===== config.mk =====
export PLATFORM = ihp-sg13g2
export DESIGN_NAME = switch_input
export DESIGN_NICKNAME = d
export VERILOG_FILES = /design/src/rtl/switch_input.sv
export SDC_FILE = /design/constraint.sdc
export NUM_CORES = 1
export LEC_CHECK = 0
export ABC_CLOCK_PERIOD_IN_PS = 1600
export BUFFER_PORTS_ARGS = -buffer_cell sg13g2_buf_4
export CORE_ASPECT_RATIO = 0.75
export CORE_MARGIN = 35
export CORE_UTILIZATION = 40
export DETAILED_ROUTE_END_ITERATION = 12
export HOLD_SLACK_MARGIN = 0.1
export MAX_ROUTING_LAYER = Metal4
export PLACE_DENSITY = 0.72
export SLEW_MARGIN = 25
export SYNTH_ARGS = -nofsm -noshare
export SYNTH_HDL_FRONTEND = slang
export SYNTH_SLANG_ARGS = --single-unit
export TNS_END_PERCENT = 50

===== constraint.sdc =====
create_clock -name clock -period 1.6 [get_ports clock]
set_input_delay 0 -clock clock [delete_from_list [all_inputs] [get_ports clock]]
set_output_delay 0 -clock clock [all_outputs]
set_load 0.05 [all_outputs]

===== src/rtl/switch_input.sv =====
// switch_input: per-bit synchronizer and debouncer for raw switch pins, with
// one-cycle rise/fall pulses and sticky rise flags that can be cleared.
module switch_input #(
  parameter int unsigned WIDTH         = 4,
  parameter int unsigned STABLE_CYCLES = 4
) (
  input  logic             clock,
  input  logic             n_reset,
  input  logic [WIDTH-1:0] pin_switch,
  input  logic             event_clear,
  output logic [WIDTH-1:0] switch_value,
  output logic [WIDTH-1:0] switch_rise,
  output logic [WIDTH-1:0] switch_fall,
  output logic [WIDTH-1:0] event_flags,
  output logic             event_pending
);

  localparam int unsigned CNT_W = $clog2(STABLE_CYCLES + 1);
  localparam logic [CNT_W-1:0] CNT_LAST = CNT_W'(STABLE_CYCLES - 1);

  logic [WIDTH-1:0] r_s1;
  logic [WIDTH-1:0] r_s2;
  logic [CNT_W-1:0] r_cnt [WIDTH];
  logic [WIDTH-1:0] r_value;
  logic [WIDTH-1:0] r_rise;
  logic [WIDTH-1:0] r_fall;
  logic [WIDTH-1:0] r_flags;
  logic             r_pending;

  logic [WIDTH-1:0] w_diff;
  logic [WIDTH-1:0] w_accept;
  logic [CNT_W-1:0] w_cnt_nxt [WIDTH];
  logic [WIDTH-1:0] w_value_nxt;
  logic [WIDTH-1:0] w_rise_nxt;
  logic [WIDTH-1:0] w_fall_nxt;
  logic [WIDTH-1:0] w_flags_nxt;
  logic             w_pending_nxt;

  // Two-flop synchronizer for the asynchronous switch pins
  always_ff @(posedge clock or negedge n_reset) begin
    if (!n_reset) begin
      r_s1 <= '0;
      r_s2 <= '0;
    end else begin
      r_s1 <= pin_switch;
      r_s2 <= r_s1;
    end
  end

  // Per-bit stability counting, acceptance and sticky-flag next state
  always_comb begin
    w_diff   = '0;
    w_accept = '0;
    for (int i = 0; i < int'(WIDTH); i++) begin
      w_cnt_nxt[i] = '0;
    end
    for (int i = 0; i < int'(WIDTH); i++) begin
      w_diff[i]   = r_s2[i] ^ r_value[i];
      w_accept[i] = w_diff[i] && (r_cnt[i] == CNT_LAST);
      // Counter restarts on a match and on acceptance, so it never passes CNT_LAST
      if (w_diff[i] && !w_accept[i]) begin
        w_cnt_nxt[i] = r_cnt[i] + CNT_W'(1);
      end
    end
    w_value_nxt   = r_value ^ w_accept;
    w_rise_nxt    = w_accept & r_s2;
    w_fall_nxt    = w_accept & ~r_s2;
    // A new rise wins over a coincident clear
    w_flags_nxt   = (event_clear ? '0 : r_flags) | w_rise_nxt;
    w_pending_nxt = |w_flags_nxt;
  end

  // Debounce state and registered outputs
  always_ff @(posedge clock or negedge n_reset) begin
    if (!n_reset) begin
      for (int i = 0; i < int'(WIDTH); i++) begin
        r_cnt[i] <= '0;
      end
      r_value   <= '0;
      r_rise    <= '0;
      r_fall    <= '0;
      r_flags   <= '0;
      r_pending <= 1'b0;
    end else begin
      for (int i = 0; i < int'(WIDTH); i++) begin
        r_cnt[i] <= w_cnt_nxt[i];
      end
      r_value   <= w_value_nxt;
      r_rise    <= w_rise_nxt;
      r_fall    <= w_fall_nxt;
      r_flags   <= w_flags_nxt;
      r_pending <= w_pending_nxt;
    end
  end

  assign switch_value  = r_value;
  assign switch_rise   = r_rise;
  assign switch_fall   = r_fall;
  assign event_flags   = r_flags;
  assign event_pending = r_pending;

endmodule


==> results.txt, run 1 <==
The run finished with clean final reports. 0 antenna diodes ended up in the layout. For the power spent charging and discharging nets, the log shows 0.577 mW.

Combinational logic is responsible for 20.1% of the overall power. Setup repair after global routing left no endpoint under its margin. Static timing analysis puts the maximum clock frequency at 1200 MHz. For the max-slew violation total from the final report, the log shows 0.

Timing analysis after detailed placement gives a worst setup slack of 0.769 ns. The endpoint of the worst register-to-register path was event_pending. Count of state elements after synthesis: 37. The tools report the netlist area before placement as 2400 um^2. For the number of rows in the core area, the log shows 16. The commonest cells after synthesis are sg13g2_dfrbpq_1, sg13g2_nor2_1, sg13g2_nand2b_1, sg13g2_xnor2_1. The cell-internal power was 1.93 mW; the maximum fanout along the worst path was 4.

The clock arrives with 0.00451 ns of skew. The clock reaches the later pin of the worst-skew pair after 0.22 ns. Detailed routing placed a total of 0 um of wire on Metal4. The path category of the worst min-delay check was reg -> reg. TritonCTS built the clock tree. The clock network accounts for 16.3% of the total power.

The worst-case IR drop observed on VDD is 4.84 mV. The tools report the core region area as 5400 um^2. The startpoint of the most critical hold path was r_s1[2]. The number of buffers inserted by post-CTS setup repair came out at 0. The tools report the worst relative slew slack as 91.4%. STA puts the critical path data arrival time at 0.94 ns.

The net count of the mapped netlist was 101; the slack of the worst reg-to-reg path was 0.77 ns. The power density over cell area was 832 nW/um^2; the quantity of gates resized following cts was 0. Share of post-route cells with drive strength above 1: 24.3%.

The top-level I/O count was 24; the height of the chip was 137 um. For the initial antenna violation count, the log shows 0. The layout has 269 filler cells. The switching share of total power came out at 23.0%.

The mean instance size in the synthesized netlist is 25.5 um^2. The area growth from synthesis to layout is 25.8%. The run gives 0.619 as the final RePlAce weighted congestion. Buffers inserted during clock tree synthesis total 9. The global-route wire length before repair is 5.62 mm, and the die extent in x is 159 um.

The kind of end point of the critical path is a register. The number of I/O port buffers was 23. The share of total power dissipated in sequential elements is 63.6%.

The run gives 2.83 mm as the half-perimeter wire length of the detailed placement result. The clock net in this run drives a total of 37 sinks. The analysis attributes to cell leakage a power of 173 nW. The run gives 0 as the number of max-fanout violations in the final report. Measured in cells, the most critical reg-to-reg path has a length of 3.

In the routed design, unresolved DRC markers number 0. Across all setup checks in the final design, the least slack found is 0.769 ns. The effective utilization at floorplan is 44.4%, and the final number of hold-violating endpoints is 0.

For the post-synthesis instance total, the log shows 94. The tree is rooted in a sg13g2_buf_4. The worst setup path is launched from a register. The overall global routing resource usage was 3.34%; the Metal2 wire length was 2.03 mm.

The fraction of synthesized cell area taken by the top area cell type is 75.7%. STA puts the critical path data required time at 1.71 ns. Dividing the final minimum period by the clock period gives 51.9%.

Reg-to-reg critical path startpoint: r_cnt[9]. After synthesis, the cell types taking the most area are sg13g2_dfrbpq_1, sg13g2_xnor2_1, sg13g2_nor2_1. Number of vias in the routed layout: 752. The routed design uses 1.65 mm of Metal3 wire. Critical setup path kind: reg -> reg. The total negative setup slack came out at 0 ns.

Setup violations remaining at the end of the flow were counted as 0. The die covers 21800 um^2. The ratio of routed vias to standard cells works out to 5.37. The number of warning messages in the yosys log was 1. Tracing the worst setup path back leads to its startpoint at r_cnt[9].

The time the final worst path needs with I/O delays and setup was 0.831 ns. The final layout net count is 146. The number of buffers on the longest clock path is 2.

The number of design-rule violations left by the first detailed-router iteration was 19. The number of different library cells used by synthesis comes to 13. At the pin with the least slew margin, the transition time is 0.216 ns. The max-capacitance violation count was 0; the utilization after layout was 55.8%. For the total overflow reported by the global router, the log shows 0.

The most frequent cell after synthesis is sg13g2_dfrbpq_1. The tools report the number of global-route vias before repair as 827. The number of H-tree branching levels came out at 3. The top cell type by total area after synthesis is sg13g2_dfrbpq_1. In the synthesized netlist the dominant register cell turns out to be sg13g2_dfrbpq_1.

Clock-pin slew was measured on the worst setup and hold paths at 0.04 ns. The worst hold path terminates at r_s2[2]. Dividing the detail-routed wire length by the instance count gives 26.3 um. During tapcell insertion the tool placed 0 well taps.

The worst hold path was traced through 0 stages. The share of the Yosys chip area taken by registers is 75.7%. The detail route stage leaves a number of antenna-violating nets equal to 0. Entering global routing, the biggest net connects 9 pins. The first detailed-routing pass took 3 iterations. For the total wire length after detailed routing, the log shows 3.68 mm.
[layer usage]
metal	vias up	track usage (%)	share of wire, %
Metal1	430	-	-
Metal2	322	5.59	55
Metal3	0	4.20	45
Metal4	0	0	0
Metal5	-	-	0
[what timing repair did]
action	CTS	global route
hold buffers	6	0
endpoints found under the hold margin	12	0
endpoints found under the setup margin	0	0
[placed cells by master, fill, tap and decap left out]
cell                  netlist  final
sg13g2_dfrbpq_1            37     37
sg13g2_dlygate4sd3_1        0      6
sg13g2_nand2b_1             8      8
sg13g2_nor2_1              12     12
sg13g2_or4_1                1      1
sg13g2_o21ai_1              4      4
sg13g2_nand3b_1             4      4
sg13g2_buf_4                0     32
sg13g2_xnor2_1              8      8
sg13g2_nor3_1               4      4
sg13g2_and2_1               4      4
sg13g2_a21oi_1              4      4
sg13g2_mux2_2               1      1
sg13g2_buf_2                0      1
sg13g2_buf_1                0      4
sg13g2_inv_1                4      7
sg13g2_mux2_1               3      3
[power groups by stage]
stage               clock (mW)  sequential [mW]  combinational [mW]
floorplan                    0             1.73               0.197
finish                   0.408             1.59               0.504
detailed placement           0             1.61               0.506
CTS                      0.425             1.59               0.519
global route             0.457             1.61               0.550
global placement             0             1.60               0.497
[per-stage QoR]
| step | std cells | power, mW | hold WS (ns) | area, um^2 |
|---|---|---|---|---|
| floorplan | 94 | 1.92 | 0.0322 | 2400 |
| global placement | 122 | 2.10 | 0.0923 | 2770 |
| detailed placement | 122 | 2.11 | 0.0926 | 2770 |
| CTS | 140 | 2.54 | 0.196 | 3010 |
| global route | 140 | 2.62 | 0.196 | 3010 |
| finish | 140 | 2.50 | 0.196 | 3010 |
[area by class of cell]
class / count / area, um^2 / share of cell area, %
Sequential cell: 37 / 1810 / 60.2
Clock inverter: 3 / 16.3 / 0.542
Timing Repair Buffer: 34 / 470 / 15.6
Multi-Input combinational cell: 53 / 561 / 18.6
Inverter: 4 / 21.8 / 0.723
Clock buffer: 9 / 131 / 4.34
[sequential cells by signal, indices dropped and copies added (netlist names)]
name and flops:
switch_fall 4, r_s2 4, r_cnt 12, event_flags 4, switch_value 4, r_s1 4
switch_rise 4, event_pending 1
[worst max path at each step]
stage | to | cells after the start | slack (ns)
floorplan | event_pending | 3 | 0.75
global placement | event_pending | 3 | 0.81
detailed placement | event_pending | 3 | 0.77
CTS | event_pending | 3 | 0.75
global route | event_pending | 3 | 0.70
finish | event_pending | 3 | 0.77
[critical path, cell delays in order, from the launching register on]
cell	delay, ns
sg13g2_dfrbpq_1	0.22
sg13g2_nand3b_1	0.20
sg13g2_o21ai_1	0.18
sg13g2_or4_1	0.12
[kinds of logic (layout without fill, tap and decap cells)]
family	Yosys count	in the layout	share of synthesized area (%)
flops	37	37	75.7
simple gates	33	33	12.4
compound gates	8	8	3.03
xor+xnor	8	8	4.85
mux	4	4	3.11
buf+inv	4	50	0.909
Power figures use the tool's default switching activity.
==> run 2: changes to the inputs <==
Settings changed: ABC_AREA from default to 1, ABC_CLOCK_PERIOD_IN_PS 1600 to 800.
Clock period 1.6 ns to 0.8 ns, I/O delays scaled along.
==> run 2 against run 1 <==
Effect of this change:
- power rose by 97%
- worst hold slack got worse by 0.0030 ns
- setup slack got worse by 0.68 ns
- largest power group unchanged
- die area rose by 1.7%
- largest cell class unchanged
- non-clock buffer count rose by 1
==> results.txt, run 2 <==
The count of buffer and inverter cells on the critical path was 1 (+1). The worst setup path is captured at a register. The Metal4 wirelength from detailed routing is 3 um (+3 um), and the leakage power summed over all cells is 193 nW (+12%). Startpoint of the most critical hold path: r_s1[3]. The time the final worst path needs with I/O delays and setup is 0.710 ns (-0.120 ns). For the post-synthesis instance total, the log shows 113 (+20%). The tools report the largest clock skew in the final design as 0.00367 ns (-0.000849 ns).

Traced cell by cell, the critical path runs through xor2_1 -> inv_1 -> nor4_1. The number of global-route vias before repair was 871 (+5.3%). The critical setup path kind is reg -> reg. The logs give 0.22 ns (about the same) for the later-pin clock latency in the skew report and 73.3% (-2.3 points) for the sequential element share of the synthesized area.

The ratio of final minimum period to clock period was 88.8% (+37 points); the effective utilization at floorplan was 42.4% (-2.0 points). The number of I/O port buffers works out to 23 (unchanged). The depth of the worst hold-timing path is 0 (unchanged), and the total non-filler cell area in the finished layout is 3100 um^2 (+3.0%).

For the number of design-rule violations left by the first detailed-router iteration, the log shows 30 (+11). The slack of the worst reg-to-reg path is 0.09 ns (-0.68 ns). The ratio of routed vias to standard cells works out to 5.14 (-4.4%). Setup repair after global routing left no endpoint under its margin. Highest cell delay on the worst timing path: 0.22 ns (about the same).

The count of state elements after synthesis came out at 37 (unchanged). For the final setup violation count, the log shows 0 (unchanged). The logs give 14 (+1) for the distinct cell type count of the synthesized netlist and 0.0897 ns (-0.680 ns) for the final worst setup slack.

The clock slew seen by the registers of the worst setup and hold paths was 0.04 ns (about the same); the Metal2 wire length was 2.04 mm (+0.64%). The count of inserted antenna diode cells was 0 (unchanged); the data required time at the worst endpoint was 0.87 ns (-0.84 ns). The total overflow reported by the global router was 0 (unchanged); the power density over cell area was 1590 nW/um^2 (+91%).

The slew at the pin closest to its max-slew limit came out at 0.224 ns (+0.00773 ns). The path category of the worst min-delay check is reg -> reg. The logs give 6.42 mV (+33%) for the maximum ir drop on the vdd rail and 9 (unchanged) for the maximum number of pins on one net before global-route repair. The fraction of synthesized cell area taken by the top area cell type works out to 73.3% (-2.3 points).

The cell count after placement came out at 142 (+16%). The net count of the mapped netlist came out at 120 (+19%). In the post-synthesis netlist, the biggest area contributors are sg13g2_dfrbpq_1, sg13g2_nand2_2, sg13g2_nor2_1.

The most frequent cell after synthesis was sg13g2_dfrbpq_1. The path with the worst hold slack has its endpoint at r_s2[3]. Max-slew violation total from the final report: 0 (unchanged). The run gives 22200 um^2 (+1.7%) as the floorplan die area.

The tree is rooted in a sg13g2_buf_4. The number of warning messages in the yosys log was 1 (unchanged); the number of vias in the routed layout was 822 (+9.3%). The share of post-route cells with drive strength above 1 was 32.5% (+8.2 points); the achievable frequency was 1410 MHz (+17%). The global-route wire length before repair is 5.67 mm (+0.89%), and the pre-CTS setup slack is 0.142 ns (-0.627 ns). The total negative setup slack was 0 ns (unchanged). For the number of nets with antenna violations after detailed routing, the log shows 0 (unchanged).

The tools report the top-level I/O count as 24 (unchanged). The cell area reported after detailed placement came out at 2860 um^2 (+3.2%). Leaving out fill and tap cells, the most frequent cells in the layout are sg13g2_dfrbpq_1, sg13g2_buf_4, sg13g2_inv_1. The run gives 0 (unchanged) as the number of buffers inserted by post-CTS setup repair.

The run gives 0 (unchanged) as the number of tap cells added at floorplan. The logs give 0 (unchanged) for the max-capacitance violation count and 0.643 (+3.9%) for the final RePlAce weighted congestion. Detailed-route DRC error count: 0 (unchanged). The clock buffer count from CTS was 9 (unchanged). From synthesis to final layout, the design area changed by 25.5%.

The number of H-tree branching levels was 3 (unchanged). Endpoint of the worst register-to-register path: switch_fall[1]. For this design, the slowest cell found on the critical path is sg13g2_dfrbpq_1. The initial antenna violation count came out at 0 (unchanged).

Average routed wire per standard cell: 22.9 um (-13%). The number of cells in the finished layout apart from fillers is 160 (+14%). The cell depth of the worst flop-to-flop path is 3 (unchanged). The run finished with clean final reports. TritonCTS built the clock tree. The maximum fanout along the worst path came out at 4 (unchanged).

The sink count of the clock tree was 37 (unchanged); the number of rows in the core area was 17 (+1). The worst setup path is launched from a register. Length of the first detailed-routing pass in iterations: 4 (+1).

The height of the chip is 138 um (+0.77%). The core region area is 5830 um^2 (+8.0%). The tools report the reg-to-reg critical path startpoint as switch_value[1]. The main flop type after synthesis is sg13g2_dfrbpq_1. The netlist area before placement came out at 2470 um^2 (+3.2%).

The die extent in x came out at 161 um (+0.88%). The top register by number of flip-flops was r_cnt. The mean instance size in the synthesized netlist works out to 21.9 um^2 (-14%).

Most common cell after layout, fill and taps aside: sg13g2_dfrbpq_1. Number of buffers on the longest clock path: 2 (unchanged). The final number of hold-violating endpoints is 0 (unchanged). The number of flip-flops in the largest register is 12 (unchanged), and the number of max-fanout violations in the final report is 0 (unchanged). Top cell type by total area after synthesis: sg13g2_dfrbpq_1.

The total wire length after detailed routing is 3.67 mm (-0.33%), and the half-perimeter wire length of the detailed placement result is 2.90 mm (+2.7%). Broken down by cell family, the worst path's largest delay share belongs to flip-flops. The Metal3 routed wirelength was 1.62 mm (-1.8%).

The overall global routing resource usage is 3.26% (-0.077 points). By count the netlist is led by sg13g2_dfrbpq_1, sg13g2_nor2_1, sg13g2_inv_1, sg13g2_nand2_2, sg13g2_nor3_1. The tools report the final layout net count as 166 (+14%). The tools report the worst relative slew slack as 91.1% (-0.31 points).

The arrival time at the worst endpoint was 0.78 ns (-0.16 ns).
[run 2: cell types whose count changed in the layout (fill, tap and decap cells not counted), sizes merged, moves of 3 or more]
| cell | previous run | this run |
|---|---|---|
| mux2 | 4 | 0 |
| inv | 7 | 20 |
| nor3 | 4 | 7 |
| nor2 | 12 | 21 |
| nand2 | 0 | 17 |
| nand3b | 4 | 0 |
| xnor2 | 8 | 3 |
| nor4 | 0 | 4 |
| and2 | 4 | 0 |
| nand2b | 8 | 0 |
| o21ai | 4 | 0 |
[run 2: layout make-up]
class / count / area [um^2]
clock buffer: 9 / 131
timing repair buffer: 35 / 483
clock inverter: 3 / 16.3
sequential: 37 / 1810
multi-input combinational: 59 / 564
inverter: 17 / 94.3
fill: 309 / 2730
[run 2: metrics by stage]
step           total power, mW  hold slack (ns)  utilization, %
2_1_floorplan             3.76           0.0322               -
3_3_place_gp              4.10           0.0924            49.0
3_5_place_dp              4.15           0.0923            49.0
4_1_cts                   4.98            0.195            53.2
5_1_grt                   5.13            0.199            53.2
6_report                  4.92            0.193            53.2
[run 2: worst register-to-register path, delay by kind of cell (launching register included)]
| kind | cells | stage delay, ns |
|---|---|---|
| DFF | 1 | 0.22 |
| xor gates and xnor gates | 1 | 0.14 |
| buffers and inverters | 1 | 0.07 |
| and+or+nand+nor | 1 | 0.13 |
[run 2: worst max-delay path by stage]
stage	to	startpoint	slack, ns	depth (start not counted)
final	switch_fall[1]	switch_value[1]	0.09	3
after floorplan	switch_fall[1]	switch_value[1]	0.03	3
after CTS	switch_fall[1]	switch_value[1]	0.09	3
after global routing	switch_fall[1]	switch_value[1]	0.04	3
after detailed placement	event_pending	r_cnt[3]	0.14	6
after global placement	event_pending	r_cnt[6]	0.16	6
[run 2: kinds of logic after synthesis]
group / Yosys count / synth area share [%]
compound gates: 4 / 1.47
xor+xnor: 4 / 2.35
buf+inv: 17 / 3.82
flops: 37 / 73.3
simple gates: 51 / 19.0
[run 2: timing repair]
item	in CTS	in global routing
endpoints found under the hold margin	11	0
resized for setup	0	0
hold buffers	6	0
[run 2: routing by layer]
layer,part of all wire [%],track usage [%],vias to the layer above
Metal5,0,-,-
Metal4,0.082,0,0
Metal3,44,4.05,2
Metal2,56,5.54,344
Metal1,-,-,476
[run 2: where the power goes]
| part | switching (mW) | total, mW | internal [mW] |
|---|---|---|---|
| Sequential | 0.174 | 3.15 | 2.98 |
| Combinational | 0.594 | 0.955 | 0.361 |
| Clock | 0.395 | 0.817 | 0.422 |
==> run 3: changes to the inputs <==
Settings changed: PLACE_DENSITY 0.72 to 0.62.
==> run 3 against run 2 <==
Effect of this change:
- worst hold slack better by 0.0021 ns
- sequential share of layout area grew 0.10 points
- critical endpoint is now event_pending
- register-to-register slack gained 0.03 ns
- maximum frequency rose by 3.7%
- sequential cell count is the same
- first-iteration DRC count up 13%
- count of clock-buffer cells in the layout unchanged
- critical path type unchanged
- die area unchanged
- largest power group unchanged
==> results.txt, run 3 (same netlist as run 2, synthesis figures left out) <==
The flow ran to the end, and the final reports show no timing, DRC or antenna violations. The number of tap cells added at floorplan is 0 (unchanged). The signal on the critical path passes through nand2_2 -> nor2_2 -> nand2_2 -> nand2_2 -> nor2_1 -> nand2_2.

The number of H-tree branching levels came out at 3 (unchanged). The top cell types in the final layout, fill and taps aside, are sg13g2_dfrbpq_1, sg13g2_buf_4, sg13g2_inv_1. The die extent in x works out to 161 um (unchanged). The share of post-route cells with drive strength above 1 was 32.5% (unchanged). TritonCTS built the clock tree.

The average routed wire per standard cell was 23.9 um (+4.1%); the number of rows in the core area was 17 (unchanged). The run gives 37 (unchanged) as the sink count of the clock tree. The top-level I/O count came out at 24 (unchanged). The tree is rooted in a sg13g2_buf_4. The detailed-route DRC error count was 0 (unchanged). The worst relative slew slack is 91.4% (+0.34 points), and the power density over cell area is 1590 nW/um^2 (+0.24%). The total wire length after detailed routing came out at 3.82 mm (+4.1%).

The slowest stage of the critical path belongs to the cell sg13g2_dfrbpq_1. The sequential share of power is 63.9% (about the same), and the number of flip-flops in the largest register is 12 (unchanged). The number of nets with antenna violations after detailed routing is 0 (unchanged). The ratio of final minimum period to clock period is 85.6% (-3.2 points). The number of design-rule violations left by the first detailed-router iteration is 34 (+13%).

The final setup violation count came out at 0 (unchanged). The number of max-fanout violations in the final report was 0 (unchanged). The total overflow reported by the global router was 0 (unchanged); the total power was 4.93 mW (about the same). The overall global routing resource usage came out at 3.42% (+0.16 points). The critical path in this run is classified as reg -> reg. For the later-pin clock latency in the skew report, the log shows 0.22 ns (about the same).

For the cell-internal power, the log shows 3.76 mW (about the same). The effective utilization at floorplan was 42.4% (unchanged). The floorplan die area was 22200 um^2 (unchanged); the maximum ir drop on the vdd rail was 14.2 mV (+120%). Highest cell delay on the worst timing path: 0.21 ns (about the same).

The number of buffers inserted by post-CTS setup repair was 0 (unchanged). The number of hold buffers added after cts came out at 6 (unchanged). The library cell used most frequently in the layout, excluding fill and tap cells, is sg13g2_dfrbpq_1. The quantity of gates resized following cts was 0 (unchanged). The startpoint identified for the worst hold timing path is r_s1[0].

The top register by number of flip-flops is r_cnt. The time the final worst path needs with I/O delays and setup was 0.685 ns (-0.0253 ns). The final RePlAce weighted congestion was 0.606 (-5.7%). The path category of the worst min-delay check was reg -> reg. The achievable frequency was 1460 MHz (+3.7%); the maximum fanout along the worst path was 3 (-1).

The logs give 9 (unchanged) for the clock buffer count from CTS and 842 (+2.4%) for the number of vias in the routed layout. The fill cell total of the finished layout is 323 (+4.5%). The worst setup path is captured at a register.

The count of inserted antenna diode cells is 0 (unchanged), and the part of the power in combinational logic is 19.4% (about the same). The run gives 0.91 ns (+0.04 ns) as the data required time at the worst endpoint. For the global-route wire length before repair, the log shows 5.85 mm (+3.2%). The proportion of power drawn by the clock network is 16.7% (about the same).

Setup repair after global routing left no endpoint under its margin. The tools report the max-slew violation total from the final report as 0 (unchanged). The run gives 0 (unchanged) as the final number of hold-violating endpoints. The height of the chip was 138 um (unchanged). Number of buffers on the longest clock path: 2 (unchanged). In this run the critical register-to-register path is launched from r_cnt[3]. The number of global-route vias before repair was 915 (+5.1%); the final layout net count was 166 (unchanged). The switching share of total power works out to 23.7% (+0.075 points). The slew at the pin closest to its max-slew limit came out at 0.216 ns (-0.00848 ns). The maximum number of pins on one net before global-route repair is 9 (unchanged).

The logs give 0.79 ns (about the same) for the arrival time at the worst endpoint and 5830 um^2 (unchanged) for the core region area. The area growth from synthesis to layout is 25.3%. The half-perimeter wire length of the detailed placement result is 2.98 mm (+2.7%).

The tools report the total negative setup slack as 0 ns (unchanged). The most frequent cell on the critical path was sg13g2_nand2_2. The leakage power summed over all cells is 190 nW (-1.5%). The power spent charging and discharging nets was 1.17 mW (+0.39%); the initial antenna violation count was 0 (unchanged). For the pre-CTS setup slack, the log shows 0.134 ns (-0.00881 ns).

The final worst setup slack was 0.115 ns (+0.0253 ns); the max-capacitance violation count was 0 (unchanged). The tools report the length of the first detailed-routing pass in iterations as 2 (-2). The clock slew seen by the registers of the worst setup and hold paths is 0.04 ns (about the same). The largest clock skew in the final design is 0.00386 ns (+0.000191 ns), and the ratio of routed vias to standard cells is 5.26 (+2.4%).

STA classifies the critical path startpoint as a register. The number of I/O port buffers works out to 23 (unchanged). The beginning of the critical path is r_cnt[3].
## run 3: layout make-up
class	instances	area [um^2]	share of cell area, %
Clock buffer	9	131	4.22
Clock inverter	3	16.3	0.528
Inverter	17	94.3	3.05
Multi-Input combinational cell	59	564	18.2
Sequential cell	37	1810	58.6
Timing Repair Buffer	35	477	15.4
## run 3: path summary, 6_finish.rpt
check,to,cells after the start,slack [ns]
min,r_s2[0],0,0.19
max reg2reg,event_pending,6,0.11
min in group asynchronous,r_s1[2],2,0.35
max,event_pending,6,0.11
min reg2reg,r_s2[0],0,0.19
max in group asynchronous,r_cnt[6],3,0.17
## run 3: metal layers
layer / routed length, um / track usage, % / up-vias
Metal1: - / - / 473
Metal2: 2120 / 5.83 / 365
Metal3: 1670 / 4.22 / 4
Metal4: 28 / 0 / 0
Metal5: 0 / - / -
## run 3: power groups by stage
stage	combinational (mW)	sequential, mW	clock, mW
2_1_floorplan	0.334	3.42	0
3_3_place_gp	0.937	3.17	0
3_5_place_dp	0.963	3.18	0
4_1_cts	0.983	3.16	0.863
5_1_grt	1.05	3.18	0.927
6_report	0.957	3.15	0.823
## run 3: critical path: cells and delay by family (launching register included)
kind	cells	cell delay, ns
and+or+nand+nor	6	0.37
DFF	1	0.21
## run 3: stage by stage
stage          hold slack, ns  area [um^2]  std cells  utilization (%)
6_report                0.195         3100        160             53.1
3_3_place_gp           0.0923         2850        142             48.9
3_5_place_dp           0.0927         2850        142             48.9
2_1_floorplan          0.0322         2470        113                -
5_1_grt                 0.199         3100        160             53.1
4_1_cts                 0.195         3100        160             53.1
